The PDK used here is ASAP7 with modified .lib files: the timing, capacitance and power values were changed, while the .lef, .gds and wire RC files are unchanged. All results below are for the modified .lib, and differ from what the original PDK gives.

`src/rtl/pwm_gen_pkg.sv`:
```
// Shared state encoding and default timing constants for the servo PWM generator.
package pwm_gen_pkg;

    typedef enum logic [1:0] {
        StIdle = 2'b00,
        StHigh = 2'b01,
        StLow  = 2'b10
    } state_e;

    // Default timing: 20 ms frame, 1.0 ms .. 2.0 ms pulse at a 1 MHz clock
    localparam int unsigned DefPeriodCycles = 20000;
    localparam int unsigned DefMinPulse     = 1000;
    localparam int unsigned DefMaxPulse     = 2000;
    localparam int unsigned DefStep         = 4;

    localparam int unsigned SetpointW = 8;
    localparam int unsigned WidthW    = 11;
    localparam int unsigned CalcW     = 12;
    localparam int unsigned CntW      = 15;

endpackage

```
`src/rtl/pwm_servo_generator_if.sv`:
```
// Control/status bundle between a host and the servo PWM generator.
interface pwm_servo_generator_if;
    import pwm_gen_pkg::*;

    logic                 enable;
    logic [SetpointW-1:0] setpoint;
    logic                 load;
    logic                 pwm_out;
    logic                 frame_start;
    logic                 active;
    logic [WidthW-1:0]    width_q;

    modport master (
        output enable, setpoint, load,
        input  pwm_out, frame_start, active, width_q
    );

    modport slave (
        input  enable, setpoint, load,
        output pwm_out, frame_start, active, width_q
    );

endinterface

```
`src/rtl/pwm_width_calc.sv`:
```
// Combinational pulse-width computation: MIN_PULSE + STEP*setpoint, clamped to MAX_PULSE.
module pwm_width_calc
    import pwm_gen_pkg::*;
#(
    parameter int unsigned MIN_PULSE = DefMinPulse,
    parameter int unsigned MAX_PULSE = DefMaxPulse,
    parameter int unsigned STEP      = DefStep
) (
    input  logic [SetpointW-1:0] i_setpoint,
    output logic [WidthW-1:0]    o_width
);

    localparam logic [CalcW-1:0] MinW  = CalcW'(MIN_PULSE);
    localparam logic [CalcW-1:0] MaxW  = CalcW'(MAX_PULSE);
    localparam logic [CalcW-1:0] StepW = CalcW'(STEP);

    logic [CalcW-1:0] w_raw;

    // Unclamped width in 12-bit arithmetic, then saturate at the upper limit
    always_comb begin
        w_raw = MinW + StepW * CalcW'(i_setpoint);
        if (w_raw > MaxW) begin
            o_width = WidthW'(MaxW);
        end else begin
            o_width = WidthW'(w_raw);
        end
    end

endmodule

```
`src/rtl/pwm_servo_generator.sv`:
```
// Servo PWM generator: frame FSM, frame counter, setpoint shadow register and reset synchroniser.
module pwm_servo_generator
    import pwm_gen_pkg::*;
#(
    parameter int unsigned PERIOD_CYCLES = DefPeriodCycles,
    parameter int unsigned MIN_PULSE     = DefMinPulse,
    parameter int unsigned MAX_PULSE     = DefMaxPulse,
    parameter int unsigned STEP          = DefStep
) (
    input  logic                  clk,
    input  logic                  rst_n,
    pwm_servo_generator_if.slave  bus
);

    localparam logic [CntW-1:0] LastCnt = CntW'(PERIOD_CYCLES - 1);

    logic [1:0]           r_rst_sync;
    state_e               r_state;
    state_e               w_state_d;
    logic [CntW-1:0]      r_cnt;
    logic [CntW-1:0]      w_cnt_d;
    logic [SetpointW-1:0] r_shadow;
    logic [WidthW-1:0]    r_width;
    logic [WidthW-1:0]    w_width_d;
    logic [WidthW-1:0]    w_calc_width;
    logic                 w_start;
    logic                 r_pwm;
    logic                 r_frame_start;
    logic                 r_active;

    pwm_width_calc #(
        .MIN_PULSE (MIN_PULSE),
        .MAX_PULSE (MAX_PULSE),
        .STEP      (STEP)
    ) u_width_calc (
        .i_setpoint (r_shadow),
        .o_width    (w_calc_width)
    );

    // Reset release synchroniser: asserts asynchronously, releases through two flops
    always_ff @(posedge clk or negedge rst_n) begin
        if (!rst_n) begin
            r_rst_sync <= 2'b00;
        end else begin
            r_rst_sync <= {r_rst_sync[0], 1'b1};
        end
    end

    // Shadow register; loads are ignored until the release has reached the second stage
    always_ff @(posedge clk or negedge rst_n) begin
        if (!rst_n) begin
            r_shadow <= '0;
        end else if (bus.load && r_rst_sync[1]) begin
            r_shadow <= bus.setpoint;
        end
    end

    // Next-state, counter and width relatch decisions
    always_comb begin
        w_state_d = r_state;
        w_cnt_d   = r_cnt;
        w_width_d = r_width;
        w_start   = 1'b0;
        unique case (r_state)
            StIdle: begin
                // The FSM may leave IDLE on the same edge the second sync stage releases
                if (bus.enable && r_rst_sync[0]) begin
                    w_start = 1'b1;
                end
            end
            StHigh: begin
                w_cnt_d = r_cnt + CntW'(1);
                if (r_cnt == CntW'(r_width) - CntW'(1)) begin
                    w_state_d = StLow;
                end
            end
            StLow: begin
                if (r_cnt == LastCnt) begin
                    if (bus.enable) begin
                        w_start = 1'b1;
                    end else begin
                        w_state_d = StIdle;
                        w_cnt_d   = '0;
                    end
                end else begin
                    w_cnt_d = r_cnt + CntW'(1);
                end
            end
            default: begin
                w_state_d = StIdle;
                w_cnt_d   = '0;
            end
        endcase
        // Frame boundary: width comes from the shadow value held before this edge
        if (w_start) begin
            w_state_d = StHigh;
            w_cnt_d   = '0;
            w_width_d = w_calc_width;
        end
    end

    // State, counter, width and registered outputs; reset clears pwm_out immediately
    always_ff @(posedge clk or negedge rst_n) begin
        if (!rst_n) begin
            r_state       <= StIdle;
            r_cnt         <= '0;
            r_width       <= '0;
            r_pwm         <= 1'b0;
            r_frame_start <= 1'b0;
            r_active      <= 1'b0;
        end else begin
            r_state       <= w_state_d;
            r_cnt         <= w_cnt_d;
            r_width       <= w_width_d;
            r_pwm         <= (w_state_d == StHigh);
            r_frame_start <= w_start;
            r_active      <= (w_state_d != StIdle);
        end
    end

    assign bus.pwm_out     = r_pwm;
    assign bus.frame_start = r_frame_start;
    assign bus.active      = r_active;
    assign bus.width_q     = r_width;

endmodule

```
`src/flat_wrapper.sv`:
```
// flat-port wrapper written by rule: the top's interface ports become plain ports
module pwm_servo_generator_flat import pwm_gen_pkg::*;
#(
    parameter int unsigned PERIOD_CYCLES = DefPeriodCycles,
    parameter int unsigned MIN_PULSE     = DefMinPulse,
    parameter int unsigned MAX_PULSE     = DefMaxPulse,
    parameter int unsigned STEP          = DefStep
)
  (clk, rst_n, bus_enable, bus_setpoint, bus_load, bus_pwm_out, bus_frame_start, bus_active, bus_width_q);
  pwm_servo_generator_if bus_i ();
  input  logic clk;
  input  logic rst_n;
  input wire logic [$bits(bus_i.enable)-1:0] bus_enable;
  input wire logic [$bits(bus_i.setpoint)-1:0] bus_setpoint;
  input wire logic [$bits(bus_i.load)-1:0] bus_load;
  output wire logic [$bits(bus_i.pwm_out)-1:0] bus_pwm_out;
  output wire logic [$bits(bus_i.frame_start)-1:0] bus_frame_start;
  output wire logic [$bits(bus_i.active)-1:0] bus_active;
  output wire logic [$bits(bus_i.width_q)-1:0] bus_width_q;
  assign bus_i.enable = bus_enable;
  assign bus_i.setpoint = bus_setpoint;
  assign bus_i.load = bus_load;
  assign bus_pwm_out = bus_i.pwm_out;
  assign bus_frame_start = bus_i.frame_start;
  assign bus_active = bus_i.active;
  assign bus_width_q = bus_i.width_q;
  pwm_servo_generator #(.PERIOD_CYCLES(PERIOD_CYCLES), .MIN_PULSE(MIN_PULSE), .MAX_PULSE(MAX_PULSE), .STEP(STEP)) u_core (.clk(clk), .rst_n(rst_n), .bus(bus_i));
endmodule
```
`config.mk`:
```
export PLATFORM = asap7
export DESIGN_NAME = pwm_servo_generator_flat
export DESIGN_NICKNAME = d
export VERILOG_FILES = /design/src/rtl/pwm_gen_pkg.sv /design/src/rtl/pwm_servo_generator_if.sv /design/src/rtl/pwm_width_calc.sv /design/src/rtl/pwm_servo_generator.sv /design/src/flat_wrapper.sv
export SDC_FILE = /design/constraint.sdc
export NUM_CORES = 1
export LEC_CHECK = 0
export ABC_AREA = 0
export BUFFER_PORTS_ARGS = -buffer_cell BUFx4_ASAP7_75t_R
export CAP_MARGIN = 20
export CORE_MARGIN = 1.2
export CORE_UTILIZATION = 45
export CORNER = TC
export DETAILED_ROUTE_END_ITERATION = 10
export GPL_TIMING_DRIVEN = 0
export PLACE_DENSITY = 0.67
export SLEW_MARGIN = 20
export SYNTH_ARGS = -nofsm -noshare
export SYNTH_HDL_FRONTEND = slang
export SYNTH_SLANG_ARGS = --single-unit
export TC_NLDM_LIB_FILES = /design/modified/asap7sc7p5t_AO_RVT_TT_nldm_211120.lib /design/modified/asap7sc7p5t_INVBUF_RVT_TT_nldm_220122.lib /design/modified/asap7sc7p5t_OA_RVT_TT_nldm_211120.lib /design/modified/asap7sc7p5t_SIMPLE_RVT_TT_nldm_211120.lib /design/modified/asap7sc7p5t_SEQ_RVT_TT_nldm_220123.lib
export TNS_END_PERCENT = 100
```
`constraint.sdc`:
```
# times in ps, capacitances in fF
create_clock -name clk -period 550 [get_ports clk]
set_clock_uncertainty 5 [all_clocks]
set_input_delay 27.5 -clock clk [delete_from_list [all_inputs] [get_ports clk]]
set_output_delay 27.5 -clock clk [all_outputs]
set_load 5 [all_outputs]
```
`asap7_excerpts/config.mk`:
```
# Some lines of asap7/config.mk
# A value set with ?= is a default, which the design's own settings replace.
export DONT_USE_CELLS          = *x1p*_ASAP7* *xp*_ASAP7*
export DONT_USE_CELLS          += SDF* ICG*
export PLACE_DENSITY ?= 0.60
export MIN_ROUTING_LAYER       ?= M2
export MIN_CLK_ROUTING_LAYER   ?= M4
export MAX_ROUTING_LAYER       ?= M7
```
`asap7_excerpts/tech.lef`:
```
# Some lines of asap7/lef/asap7_tech_1x_201209.lef
LAYER M2
  TYPE ROUTING ;
  DIRECTION HORIZONTAL ;
  WIDTH 0.018 ;
  PITCH 0.045 0.036 ;
END M2
LAYER M3
  TYPE ROUTING ;
  DIRECTION VERTICAL ;
  PITCH 0.036 ;
  WIDTH 0.018 ;
END M3
LAYER M4
  TYPE ROUTING ;
  DIRECTION HORIZONTAL ;
  PITCH 0.048 ;
  WIDTH 0.024 ;
END M4
LAYER M5
  TYPE ROUTING ;
  DIRECTION VERTICAL ;
  PITCH 0.048 ;
  WIDTH 0.024 ;
END M5
LAYER M6
  TYPE ROUTING ;
  DIRECTION HORIZONTAL ;
  PITCH 0.064 ;
  WIDTH 0.032 ;
END M6
LAYER M7
  TYPE ROUTING ;
  DIRECTION VERTICAL ;
  PITCH 0.064 ;
  WIDTH 0.032 ;
  TYPE ROUTING ;
  DIRECTION VERTICAL ;
END M7
# Some lines of asap7/lef/asap7sc7p5t_28_R_1x_220121a.lef
SITE asap7sc7p5t
  CLASS CORE ;
  SIZE 0.054 BY 0.270 ;
END asap7sc7p5t
```
`asap7_excerpts/setRC.tcl`:
```
# Some lines of asap7/setRC.tcl
# Resistance in kohm and capacitance in fF, per um of wire. Final timing uses extracted values instead.
set_layer_rc -layer M2 -resistance 4.62311E-02 -capacitance 1.84542E-01
set_layer_rc -layer M3 -resistance 3.63251E-02 -capacitance 1.53955E-01
set_layer_rc -layer M4 -resistance 2.03083E-02 -capacitance 1.89434E-01
set_layer_rc -layer M5 -resistance 1.93005E-02 -capacitance 1.71593E-01
set_layer_rc -layer M6 -resistance 1.18619E-02 -capacitance 1.76146E-01
set_layer_rc -layer M7 -resistance 1.25311E-02 -capacitance 1.47030E-01
set_wire_rc -signal -resistance 3.23151E-02 -capacitance 1.73323E-01
set_wire_rc -clock -resistance 5.13971E-02 -capacitance 1.44549E-01
```
`asap7_excerpts/modified/cells.lib`:
```
/* Modified .lib (not the original ASAP7 values) */
/* Excerpt of the modified library that the flow read. It holds, for a selection of cell families,
   the type with the most instances after synthesis of the first run. Some cells of the worst setup
   path after synthesis of the first run are included. Some of that path's arcs have their delay
   table, with only the index points near the path's slews and loads. Where several tables fit an
   arc's edges, the slowest sets its delay; tables that set no delay on this path are left out. The
   other tables are samples, cut to their first index points. All files have the units and
   conditions of the first. Other cells, attributes and tables are omitted. */
/* /design/modified/asap7sc7p5t_AO_RVT_TT_nldm_211120.lib (modified) */
library (asap7sc7p5t_AO_RVT_TT_nldm_211120) {
  delay_model : table_lookup;
  capacitive_load_unit (1,ff);
  leakage_power_unit : "1pW";
  time_unit : "1ps";
  voltage_unit : "1V";
  nom_voltage : 0.7;
  lu_table_template (delay_template_7x7_x1) {
    variable_1 : input_net_transition;
    variable_2 : total_output_net_capacitance;
  }
  power_lut_template (power_template_7x7_x1) {
    variable_1 : input_transition_time;
    variable_2 : total_output_net_capacitance;
  }
  cell (AO21x1_ASAP7_75t_R) {
    area : 0.08748;
    leakage_power () {
      value : 231.746;
    }
    pin (Y) {
      direction : output;
      function : "(A1 * A2) + (B)";
      internal_power () {
        related_pin : "B";
        when : "(!A1 * !A2)";
        rise_power (power_template_7x7_x1) {
          index_1 ("5, 10");
          index_2 ("0.72, 1.44, 2.88");
          values ( \
            "0.0808576, 0.0841008, 0.086756", \
            "0.0775296, 0.0805896, 0.0833424" \
          );
        }
      }
    }
    pin (A1) {
      direction : input;
      capacitance : 0.67835;
      rise_capacitance : 0.67835;
      fall_capacitance : 0.667924;
    }
    pin (A2) {
      direction : input;
      capacitance : 0.695424;
      rise_capacitance : 0.695424;
      fall_capacitance : 0.694924;
    }
    pin (B) {
      direction : input;
      capacitance : 0.696299;
      rise_capacitance : 0.688702;
      fall_capacitance : 0.696299;
    }
  }
  cell (AO22x2_ASAP7_75t_R) {
    area : 0.1458;
    pin (Y) {
      direction : output;
      function : "(A1 * A2) + (B1 * B2)";
      timing () {
        related_pin : "B2";
        timing_sense : positive_unate;
        timing_type : combinational;
        when : "(!A1 * A2 * B1)";
        cell_rise (delay_template_7x7_x1) {
          index_1 ("20, 40");
          index_2 ("1.44, 2.88, 5.76");
          values ( \
            "20.8385, 23.8603, 29.0569", \
            "25.2129, 28.2952, 33.5228" \
          );
        }
      }
    }
    pin (A1) {
      direction : input;
      capacitance : 0.622437;
      rise_capacitance : 0.622437;
      fall_capacitance : 0.621161;
    }
    pin (A2) {
      direction : input;
      capacitance : 0.681587;
      rise_capacitance : 0.673582;
      fall_capacitance : 0.681587;
    }
    pin (B1) {
      direction : input;
      capacitance : 0.666253;
      rise_capacitance : 0.666253;
      fall_capacitance : 0.656048;
    }
    pin (B2) {
      direction : input;
      capacitance : 0.713567;
      rise_capacitance : 0.71353;
      fall_capacitance : 0.713567;
    }
  }
}
/* /design/modified/asap7sc7p5t_INVBUF_RVT_TT_nldm_220122.lib (modified) */
library (asap7sc7p5t_INVBUF_RVT_TT_nldm_211120) {
  lu_table_template (delay_template_7x7_x1) {
    variable_1 : input_net_transition;
    variable_2 : total_output_net_capacitance;
  }
  cell (BUFx2_ASAP7_75t_R) {
    area : 0.0729;
    leakage_power () {
      value : 290.587;
    }
    pin (Y) {
      direction : output;
      function : "A";
      timing () {
        related_pin : "A";
        timing_sense : positive_unate;
        timing_type : combinational;
        cell_rise (delay_template_7x7_x1) {
          index_1 ("5, 10");
          index_2 ("1.44, 2.88, 5.76");
          values ( \
            "13.3685, 15.9859, 20.7024", \
            "14.7718, 17.3342, 22.1371" \
          );
        }
      }
    }
    pin (A) {
      direction : input;
      capacitance : 0.774705;
      rise_capacitance : 0.774705;
      fall_capacitance : 0.774633;
    }
  }
  cell (INVx1_ASAP7_75t_R) {
    area : 0.04374;
    leakage_power () {
      value : 83.9004;
    }
    pin (Y) {
      direction : output;
      function : "!A";
      timing () {
        related_pin : "A";
        timing_sense : negative_unate;
        timing_type : combinational;
        cell_rise (delay_template_7x7_x1) {
          index_1 ("5, 10");
          index_2 ("0.72, 1.44");
          values ( \
            "5.94015, 8.46348", \
            "7.48145, 9.98967" \
          );
        }
      }
    }
    pin (A) {
      direction : input;
      capacitance : 0.694319;
      rise_capacitance : 0.694319;
      fall_capacitance : 0.694005;
    }
  }
}
/* /design/modified/asap7sc7p5t_OA_RVT_TT_nldm_211120.lib (modified) */
library (asap7sc7p5t_OA_RVT_TT_nldm_211120) {
  lu_table_template (delay_template_7x7_x1) {
    variable_1 : input_net_transition;
    variable_2 : total_output_net_capacitance;
  }
  cell (OA211x2_ASAP7_75t_R) {
    area : 0.11664;
    pin (Y) {
      direction : output;
      function : "(A1 * B * C) + (A2 * B * C)";
      timing () {
        related_pin : "B";
        timing_sense : positive_unate;
        timing_type : combinational;
        when : "(A1 * !A2 * C)";
        cell_rise (delay_template_7x7_x1) {
          index_1 ("10, 20");
          index_2 ("1.44, 2.88");
          values ( \
            "14.9246, 17.1198", \
            "16.1922, 18.3864" \
          );
        }
      }
    }
    pin (A1) {
      direction : input;
      capacitance : 0.624758;
      rise_capacitance : 0.618397;
      fall_capacitance : 0.624758;
    }
    pin (A2) {
      direction : input;
      capacitance : 0.661642;
      rise_capacitance : 0.661313;
      fall_capacitance : 0.661642;
    }
    pin (B) {
      direction : input;
      capacitance : 0.504079;
      rise_capacitance : 0.504079;
      fall_capacitance : 0.496063;
    }
    pin (C) {
      direction : input;
      capacitance : 0.517701;
      rise_capacitance : 0.517701;
      fall_capacitance : 0.506696;
    }
  }
  cell (OA21x2_ASAP7_75t_R) {
    area : 0.10206;
    leakage_power () {
      value : 263.177;
    }
    pin (Y) {
      direction : output;
      function : "(A1 * B) + (A2 * B)";
    }
    pin (A1) {
      direction : input;
      capacitance : 0.709996;
      rise_capacitance : 0.700346;
      fall_capacitance : 0.709996;
    }
    pin (A2) {
      direction : input;
      capacitance : 0.74866;
      rise_capacitance : 0.747423;
      fall_capacitance : 0.74866;
    }
    pin (B) {
      direction : input;
      capacitance : 0.732997;
      rise_capacitance : 0.732997;
      fall_capacitance : 0.723342;
    }
  }
}
/* /design/modified/asap7sc7p5t_SIMPLE_RVT_TT_nldm_211120.lib (modified) */
library (asap7sc7p5t_SIMPLE_RVT_TT_nldm_211120) {
  lu_table_template (delay_template_7x7_x1) {
    variable_1 : input_net_transition;
    variable_2 : total_output_net_capacitance;
  }
  power_lut_template (power_template_7x7_x1) {
    variable_1 : input_transition_time;
    variable_2 : total_output_net_capacitance;
  }
  cell (AND3x1_ASAP7_75t_R) {
    area : 0.08748;
    leakage_power () {
      value : 186.406;
    }
    pin (Y) {
      direction : output;
      function : "(A * B * C)";
      internal_power () {
        related_pin : "C";
        rise_power (power_template_7x7_x1) {
          index_1 ("5, 10");
          index_2 ("0.72, 1.44");
          values ( \
            "0.0903808, 0.0943234", \
            "0.0874087, 0.0911706" \
          );
        }
      }
    }
    pin (A) {
      direction : input;
      capacitance : 0.849247;
      rise_capacitance : 0.848307;
      fall_capacitance : 0.849247;
    }
    pin (B) {
      direction : input;
      capacitance : 0.796342;
      rise_capacitance : 0.796342;
      fall_capacitance : 0.779185;
    }
    pin (C) {
      direction : input;
      capacitance : 0.795298;
      rise_capacitance : 0.795298;
      fall_capacitance : 0.776559;
    }
  }
  cell (AND4x1_ASAP7_75t_R) {
    area : 0.10206;
    pin (Y) {
      direction : output;
      function : "(A * B * C * D)";
      timing () {
        related_pin : "B";
        timing_sense : positive_unate;
        timing_type : combinational;
        cell_rise (delay_template_7x7_x1) {
          index_1 ("5, 10, 20");
          index_2 ("1.44, 2.88, 5.76");
          values ( \
            "30.2464, 36.8043, 48.3424", \
            "31.2262, 37.7891, 49.3582", \
            "33.2674, 39.8209, 51.3633" \
          );
        }
      }
    }
    pin (A) {
      direction : input;
      capacitance : 0.856253;
      rise_capacitance : 0.854587;
      fall_capacitance : 0.856253;
    }
    pin (B) {
      direction : input;
      capacitance : 0.79563;
      rise_capacitance : 0.79563;
      fall_capacitance : 0.779283;
    }
    pin (C) {
      direction : input;
      capacitance : 0.790998;
      rise_capacitance : 0.790998;
      fall_capacitance : 0.77197;
    }
    pin (D) {
      direction : input;
      capacitance : 0.817602;
      rise_capacitance : 0.817602;
      fall_capacitance : 0.798915;
    }
  }
  cell (NAND2x1_ASAP7_75t_R) {
    area : 0.08748;
    leakage_power () {
      value : 158.75;
    }
    pin (Y) {
      direction : output;
      function : "(!A) + (!B)";
      timing () {
        related_pin : "A";
        timing_sense : negative_unate;
        timing_type : combinational;
        cell_rise (delay_template_7x7_x1) {
          index_1 ("5, 10, 20");
          index_2 ("0.72, 1.44");
          values ( \
            "7.47151, 9.60574", \
            "8.7066, 10.9109", \
            "11.3405, 13.5032" \
          );
        }
      }
    }
    pin (A) {
      direction : input;
      capacitance : 1.24763;
      rise_capacitance : 1.24763;
      fall_capacitance : 1.202;
    }
    pin (B) {
      direction : input;
      capacitance : 1.24782;
      rise_capacitance : 1.24594;
      fall_capacitance : 1.24782;
    }
  }
  cell (NOR2x1_ASAP7_75t_R) {
    area : 0.08748;
    leakage_power () {
      value : 117.35;
    }
    pin (Y) {
      direction : output;
      function : "(!A * !B)";
      timing () {
        related_pin : "A";
        timing_sense : negative_unate;
        timing_type : combinational;
        cell_rise (delay_template_7x7_x1) {
          index_1 ("5, 10");
          index_2 ("0.72, 1.44, 2.88");
          values ( \
            "6.64724, 8.65669, 12.6153", \
            "7.72415, 9.74946, 13.7287" \
          );
        }
      }
    }
    pin (A) {
      direction : input;
      capacitance : 1.04141;
      rise_capacitance : 1.00229;
      fall_capacitance : 1.04141;
    }
    pin (B) {
      direction : input;
      capacitance : 1.05787;
      rise_capacitance : 1.05787;
      fall_capacitance : 1.0553;
    }
  }
  cell (OR3x1_ASAP7_75t_R) {
    area : 0.08748;
    leakage_power () {
      value : 124.471;
    }
    pin (Y) {
      direction : output;
      function : "(A) + (B) + (C)";
      timing () {
        related_pin : "A";
        timing_sense : positive_unate;
        timing_type : combinational;
        cell_rise (delay_template_7x7_x1) {
          index_1 ("5, 10, 20");
          index_2 ("0.72, 1.44");
          values ( \
            "10.5107, 12.9284", \
            "11.8345, 14.2476", \
            "14.1058, 16.5247" \
          );
        }
      }
    }
    pin (A) {
      direction : input;
      capacitance : 0.591509;
      rise_capacitance : 0.591509;
      fall_capacitance : 0.589412;
    }
    pin (B) {
      direction : input;
      capacitance : 0.553062;
      rise_capacitance : 0.541743;
      fall_capacitance : 0.553062;
    }
    pin (C) {
      direction : input;
      capacitance : 0.553348;
      rise_capacitance : 0.540973;
      fall_capacitance : 0.553348;
    }
  }
  cell (TIEHIx1_ASAP7_75t_R) {
    area : 0.04374;
    leakage_power () {
      value : 1.70982;
    }
    pin (H) {
      direction : output;
      function : "1";
    }
  }
  cell (XNOR2x1_ASAP7_75t_R) {
    area : 0.17496;
    pin (Y) {
      direction : output;
      function : "(A * B) + (!A * !B)";
      timing () {
        related_pin : "A";
        timing_sense : positive_unate;
        timing_type : combinational;
        when : "B";
        cell_rise (delay_template_7x7_x1) {
          index_1 ("40, 80");
          index_2 ("0.72, 1.44");
          values ( \
            "27.0044, 29.0745", \
            "33.7881, 35.8205" \
          );
        }
      }
    }
    pin (A) {
      direction : input;
      capacitance : 2.05141;
      rise_capacitance : 2.00659;
      fall_capacitance : 2.05141;
    }
    pin (B) {
      direction : input;
      capacitance : 2.04707;
      rise_capacitance : 2.03234;
      fall_capacitance : 2.04707;
    }
  }
  cell (XNOR2x2_ASAP7_75t_R) {
    area : 0.16038;
    leakage_power () {
      value : 298.037;
    }
    pin (Y) {
      direction : output;
      function : "(A * B) + (!A * !B)";
    }
    pin (A) {
      direction : input;
      capacitance : 1.31308;
      rise_capacitance : 1.30733;
      fall_capacitance : 1.31308;
    }
    pin (B) {
      direction : input;
      capacitance : 1.26947;
      rise_capacitance : 1.26947;
      fall_capacitance : 1.12829;
    }
  }
}
/* /design/modified/asap7sc7p5t_SEQ_RVT_TT_nldm_220123.lib (modified) */
library (asap7sc7p5t_SEQ_RVT_TT_nldm_220123) {
  lu_table_template (delay_template_7x7) {
    variable_1 : input_net_transition;
    variable_2 : total_output_net_capacitance;
  }
  power_lut_template (passive_power_template_7x1) {
    variable_1 : input_transition_time;
  }
  cell (DFFASRHQNx1_ASAP7_75t_R) {
    area : 0.37908;
    leakage_power () {
      value : 346.266;
    }
    pin (QN) {
      direction : output;
      function : "IQN";
      timing () {
        related_pin : "CLK";
        timing_sense : non_unate;
        timing_type : rising_edge;
        cell_rise (delay_template_7x7) {
          index_1 ("5, 10");
          index_2 ("5.76, 11.52");
          values ( \
            "43.5098, 56.8629", \
            "44.4611, 57.8144" \
          );
        }
      }
    }
    pin (CLK) {
      direction : input;
      capacitance : 0.509189;
      rise_capacitance : 0.509189;
      fall_capacitance : 0.507206;
      internal_power () {
        when : "(!D * !RESETN * !SETN * !QN)";
        rise_power (passive_power_template_7x1) {
          index_1 ("5, 10");
          values ( \
            "0.288375, 0.285237" \
          );
        }
      }
    }
    pin (D) {
      direction : input;
      capacitance : 0.617847;
      rise_capacitance : 0.617847;
      fall_capacitance : 0.614631;
    }
    pin (RESETN) {
      direction : input;
      capacitance : 0.813769;
      rise_capacitance : 0.813769;
      fall_capacitance : 0.811056;
    }
    pin (SETN) {
      direction : input;
      capacitance : 1.1874;
      rise_capacitance : 1.18496;
      fall_capacitance : 1.1874;
    }
    ff (IQN,IQNN) {
      clear : "!SETN";
      clocked_on : "CLK";
      next_state : "!D";
      preset : "!RESETN";
    }
  }
}
```
(results with the modified .lib)
# Cells and area after synthesis of the first run, for the excerpt's cell types
# synth_cells_by_type
cell_type,count,total_area_um2
DFFASRHQNx1,38,14.405
INVx1,28,1.225
AO21x1,24,2.100
AND3x1,20,1.750
OR3x1,15,1.312
NAND2x1,13,1.137
NOR2x1,13,1.137
XNOR2x2,8,1.283
OA21x2,7,0.714
BUFx2,6,0.437
AND4x1,5,0.510
XNOR2x1,2,0.350
AO22x2,1,0.146
OA211x2,1,0.117
TIEHIx1,1,0.044
types not in the excerpt (18),54,6.065
total,236,32.732

# Cell delays on the worst setup path before layout of the first run
# OpenSTA, ideal clock, no wires.
# synth_launch
kind,register to register
launch_clk_at_ps,0.0
# synth_arcs
cell_type,pins,edges,input_slew_ps,load_fF,cell_delay_ps,t_out_ps
DFFASRHQNx1,CLK -> QN,rise -> rise,0.0,6.15,43.5,43.5
AND4x2,B -> Y,rise -> rise,36.5,8.50,56.5,99.9
XNOR2x1,A -> Y,rise -> rise,44.6,0.50,27.2,127.1
OA211x2,B -> Y,rise -> rise,16.9,0.82,14.8,141.9
AND4x1,D -> Y,rise -> rise,6.2,0.80,28.4,170.4
AND4x1,B -> Y,rise -> rise,14.4,1.72,33.4,203.7
AO22x2,B2 -> Y,rise -> rise,21.8,0.62,19.5,223.2
# synth_path_end
t_arrival_ps,223.2
t_required_ps,534.8
path_slack_ps,311.5

(results with the modified .lib)
==> reports/metrics.cfg, run 1 <==
[status]
run_status=finished, final reports clean

[critical_path]
worst_r2r_endpoint=u_core.r_state[1]
critPathKind=reg -> reg
cp_slowest_cell=AND4x2
required_ps=577
end_kind=flip-flop
rr_startpoint=u_core.bus.width_q[3]
cp_max_fo=7
r2r_cells=6
cpPeakStageDelay_ps=58
path_cells=AND4x2 > XNOR2x1 > OA211x2 > AND4x1 > AND4x1 > AO22x2
startpoint_type=flip-flop
reg2reg_slack_ps=291
cp_common_cell=AND4x1
arrival_ps=287

[route]
viasPerCell=6.040
wl_m3_um=287
wirelength_um=562
avgRoutedWirePerCell_um=1.491
drt_iter0_markers=77
wl_m2_um=218
postRouteAntennaNets=0
detail_route.first_pass.iterations=3
route.detailed.drc=0
route.m4.wl_um=43
num_vias=2277

[place]
numPlacedInstances=360
post-dp-hpwl_um=432.2
gp_congestion=0.5587
place.port_buffers=23

[synthesis]
ys.flop_type=DFFASRHQNx1
ys_async_sr_fraction_pct=100.0
ys_ff_latch=38
synth_area_um2=32.73
synth_area_per_cell_um2=0.1387
ys_seq_area_share_pct=44.01
synth_warnings=1
synth_cells=236
ys_types=33

[worst_hold_path]
worst_hold_path_type=in -> async

[cts]
cts_buffers=5
clk_latency_ps=45
cts_tree=built
clk_pin_slew_worst_paths_ps=30
h-tree-depth=2
post-cts-setup-buffers=0
clockBufferDepth=2
cts_sinks=38
cts_root_buffer=BUFx2

[timing]
fmax_mhz=3856
tightest_slew_ps=77.92
post-route-min-period_ps=259.4
setup-tns-final_ps=0
fin_crit_sh_pct=47.16
drv_slew=0
rsz0062_at_grt=no
setup_viol=0
final_hold_viol_count=0
slew_headroom_pct=75.65

[global_route]
gr-usage-all-layers_pct=5.948
grt_pass1_wl_um=941
grt_pass1_vias=2108
grt_max_degree=39
grt-ovfl-total=0

[final_layout]
area_growth_pct=21.51
nFillCells=399
multi_input_area_um2=16.23
antenna-diode-count=0
drive_gt1_share_pct=28.57
nNetsFinal=326
final_cells=377
seqCellArea_um2=14.41

[power]
max-vdd-ir-drop_uv=1978
p_leak_uw=0.04693
powerDensity_nw_per_um2=9036

[job]
drv_cap=0

[floorplan]
die_h_um=10.93
rows=31
die-area_um2=119.4
coreArea_um2=70.96
ios=26
die-width_um=10.93
initial_core_util_pct=46.13

## per-stage QoR
step | cell area, um^2 | total power, uW | setup slack, ps | hold slack [ps] | utilization [%]
final | 39.77 | 359.4 | 290.6 | 9.789 | 56.05
after global placement | 38.59 | 320.6 | 298.2 | 28.76 | 54.39
after global routing | 39.77 | 372.0 | 284.1 | 9.515 | 56.05
after floorplan | 34.44 | 286.7 | 311.5 | 10.86 | -
after CTS | 39.70 | 360.9 | 290.8 | 0.2003 | 55.95
after detailed placement | 38.59 | 321.7 | 297.9 | 28.96 | 54.39
## repair_timing
item / in CTS / in global routing
gates resized for setup: 0 / 0
endpoints found under the hold margin: 13 / 1
hold buffers: 8 / 1
## power by group
| group | internal (uW) | switching (uW) |
|---|---|---|
| clock | 9.85 | 29.6 |
| sequential | 100 | 34.7 |
| combinational | 90.2 | 94.6 |
## synth_stat cells, drive strengths merged (6+ instances only)
library cell | instances | area (um^2)
OR3 | 15 | 1.312
AND4 | 6 | 0.6269
AO21 | 24 | 2.100
OA21 | 7 | 0.7144
NOR2 | 13 | 1.137
AND3 | 20 | 1.750
NAND2 | 13 | 1.137
OR4 | 6 | 0.6124
BUF | 8 | 0.7290
AND2 | 14 | 1.283
DFFASRHQN | 38 | 14.41
XNOR2 | 10 | 1.633
INV | 29 | 1.283
AOI21 | 6 | 0.6998
## metal layers
layer  global-route usage, %  up-vias  share of wire (%)
M3                     12.04       96                 51
M7                         0        -                  0
M5                     1.473        0                2.0
M2                     13.15     1258                 39
M4                     2.282       19                7.7
M6                         0        0                  0
M1                         -      904                  -
## cell type report
class	count	area share, %
buffer	8	1.833
clock inverter	3	0.4032
timing repair buffer	32	7.551
tie	41	4.509
multi-input combinational	159	40.80
tap	62	4.545
inverter	29	3.226
clock buffer	5	0.9164
sequential	38	36.22
## worst max path at each step
stage | slack [ps] | to | startpoint
3_3_place_gp | 298 | u_core.r_state[1] | u_core.bus.width_q[3]
5_1_grt | 284 | u_core.r_state[1] | u_core.bus.width_q[3]
4_1_cts | 291 | u_core.r_state[1] | u_core.bus.width_q[3]
3_5_place_dp | 298 | u_core.r_state[1] | u_core.bus.width_q[3]
6_report | 291 | u_core.r_state[1] | u_core.bus.width_q[3]
2_1_floorplan | 312 | u_core.r_state[1] | u_core.bus.width_q[3]
## cells in the final DEF, fill, tap and decap left out, types with 6 or more instances in the layout
master,instances
NAND2x1,13
OR4x1,6
OR3x1,15
XNOR2x2,8
BUFx4,23
AO21x1,24
INVx1,30
NOR2x1,13
AND3x1,20
OA21x2,7
AOI21x1,6
DFFASRHQNx1,38
BUFx2,20
AND2x2,13
TIEHIx1,39
## state kept, by name (all words and copies together), names as in the netlist
name and cells:
u_core.r_cnt 15, u_core.bus.width_q 9, u_core.r_shadow 8, u_core.r_rst_sync 2, u_core.bus.active 1, u_core.bus.frame_start 1
u_core.bus.pwm_out 1, u_core.r_state 1
## logic make-up (layout without fill, tap and decap cells)
| logic type | Yosys count | in the layout | share of synthesized area [%] |
|---|---|---|---|
| AOI/OAI and AO/OA | 48 | 48 | 15.10 |
| xor gates and xnor gates | 15 | 15 | 7.439 |
| buffers and inverters | 37 | 77 | 6.147 |
| DFF | 38 | 38 | 44.01 |
| other | 2 | 41 | 0.2673 |
| and+or+nand+nor | 96 | 96 | 27.04 |
## critical path, delay by kind of cell (launching register included)
kind | cells | cell delay (ps)
AND/OR/NAND/NOR | 3 | 126
flip-flops | 1 | 50
AO/OA/AOI/OAI | 2 | 37
XOR/XNOR | 1 | 28
No activity file was read; power rests on OpenSTA's default activity.
==> run 2: changes to the inputs <==
--- a/config.mk
+++ b/config.mk
@@ -13,7 +13,7 @@
 export CORNER = TC
 export DETAILED_ROUTE_END_ITERATION = 10
 export GPL_TIMING_DRIVEN = 0
-export PLACE_DENSITY = 0.67
+export PLACE_DENSITY = 0.7
 export SLEW_MARGIN = 20
 export SYNTH_ARGS = -nofsm -noshare
 export SYNTH_HDL_FRONTEND = slang
==> constraint.sdc (replaced) <==
# times in ps, capacitances in fF
create_clock -name clk -period 235 [get_ports clk]
set_clock_uncertainty 5 [all_clocks]
set_input_delay 11.75 -clock clk [delete_from_list [all_inputs] [get_ports clk]]
set_output_delay 11.75 -clock clk [all_outputs]
set_load 5 [all_outputs]
(results with the modified .lib)
==> run 2 against run 1 <==
Total power grew to 2.5 times the previous value. Register-to-register slack lost 290 ps. Combinational power grew to 2.7 times the previous value. Critical path type unchanged. Highest routed layer unchanged.
==> reports/metrics.cfg, run 2 (synthesized netlist as in run 1, its figures left out) <==
[route]
num_vias=2463
wl_m3_um=328
viasPerCell=6.007
wirelength_um=614
wl_m2_um=217
detail_route.first_pass.iterations=6
drt_iter0_markers=42
postRouteAntennaNets=0
route.m4.wl_um=45
avgRoutedWirePerCell_um=1.498
route.detailed.drc=0

[final_layout]
nFillCells=395
final_cells=410
mostFrequentLayoutCell=TIEHIx1
final_area_um2=42.73
antenna-diode-count=0
drive_gt1_share_pct=36.49
nNetsFinal=359
area_growth_pct=30.56
mostFrequentLayoutCells=39 x TIEHIx1, 38 x DFFASRHQNx1, 30 x BUFx2
largest_reg_flops=15
top_register=u_core.r_cnt

[critical_path]
cp_max_fo=7
startpoint_type=flip-flop
required_ps=264
critPathKind=reg -> reg
end_kind=flip-flop
arrival_ps=260

[status]
run_status=finished, final reports clean

[floorplan]
ios=26
die-width_um=10.93
initial_core_util_pct=46.13
die_h_um=10.93
rows=31
die-area_um2=119.4
coreArea_um2=70.96

[timing]
setup_viol=0
tightest_slew_ps=143.1
rsz0062_at_grt=no
post-route-min-period_ps=231.7
slew_headroom_pct=55.27
fin_crit_sh_pct=98.61
drv_slew=0
fmax_mhz=4315
final_hold_viol_count=0

[cts]
cts_sinks=38
cts_root_buffer=BUFx2
h-tree-depth=2
clk_pin_slew_worst_paths_ps=29
cts_buffers=5
clk_latency_ps=44
clockBufferDepth=2
cts_tree=built

[place]
numPlacedInstances=360
gp_congestion=0.5561
dpl_cell_area_um2=38.59
post-dp-hpwl_um=437.6
place.port_buffers=23

[power]
max-vdd-ir-drop_uv=4723
p_leak_uw=0.05773
powerDensity_nw_per_um2=21370

[job]
drv_cap=0

[global_route]
grt_max_degree=39
grt_pass1_wl_mm=1.019
gr-usage-all-layers_pct=6.447
grt-ovfl-total=0
grt_pass1_vias=2345

[worst_hold_path]
worst_hold_path_type=in -> reg

==> run 2: worst paths after layout <==
| path | from | end | slack (ps) | cells after the start |
|---|---|---|---|---|
| max | u_core.bus.width_q[4] | u_core.r_state[1] | 3 | 6 |
| min | bus_setpoint[5] | u_core.r_shadow[5] | 12 | 4 |
| max reg2reg | u_core.bus.width_q[4] | u_core.r_state[1] | 3 | 6 |
| min reg2reg | u_core.r_rst_sync[0] | u_core.r_rst_sync[1] | 28 | 1 |
| max in group asynchronous | rst_n | u_core.r_shadow[6] | 168 | 3 |
| min in group asynchronous | rst_n | u_core.r_cnt[10] | 25 | 3 |
==> run 2: critical path, cell delays in order (launching register included) <==
cell         delay [ps]
DFFASRHQNx1          37
AND4x2               52
XNOR2x1              26
OA211x2              15
AND4x1               32
AND4x1               35
AO22x2               19
==> run 2: layout make-up <==
type,instances,area [um^2],area share (%)
Multi-Input combinational cell,159,16.26,38.04
Sequential cell,38,14.41,33.71
Timing Repair Buffer,66,5.817,13.61
Tap cell,62,1.808,4.231
Tie cell,41,1.793,4.197
Inverter,29,1.341,3.139
Clock buffer,8,0.7144,1.672
Buffer,7,0.5978,1.399
==> run 2: metal layers <==
layer  track usage (%)  vias to the layer above  part of all wire [%]
M5               2.878                        0                   3.7
M1                   -                      971                     -
M2               12.88                     1354                    35
M4               1.852                       23                   7.3
M3               13.71                      115                    53
M6                   0                        0                     0
M7                   0                        -                     0
==> run 2: per-stage QoR <==
step                hold WS [ps]  total power [uW]  utilization [%]  TNS (ps)  worst slack, ps
detailed placement         28.81             755.4            54.39    -69.29           -10.80
floorplan                 -4.889             671.1                -         0           0.1168
finish                     12.14             913.2            60.22         0            3.265
global route               8.401             946.7            60.22         0           0.2425
CTS                        10.19             912.6            59.81         0        0.0001110
global placement           28.28             750.9            54.39    -54.19           -10.35
==> run 2: power breakdown <==
part | total (uW) | leakage (uW) | switching, uW | internal (uW)
Combinational | 508 | 0.0486 | 263 | 245
Clock | 115 | 0.00171 | 68.5 | 46.4
Sequential | 291 | 0.00746 | 55.8 | 235
==> run 2: what timing repair did <==
item	4_1_cts	5_1_grt
cloned	0	1
pin swaps	3	6
hold endpoints to repair	47	0
hold buffers	19	0
setup endpoints to repair	21	11
resized for setup	0	7
setup buffers	20	3
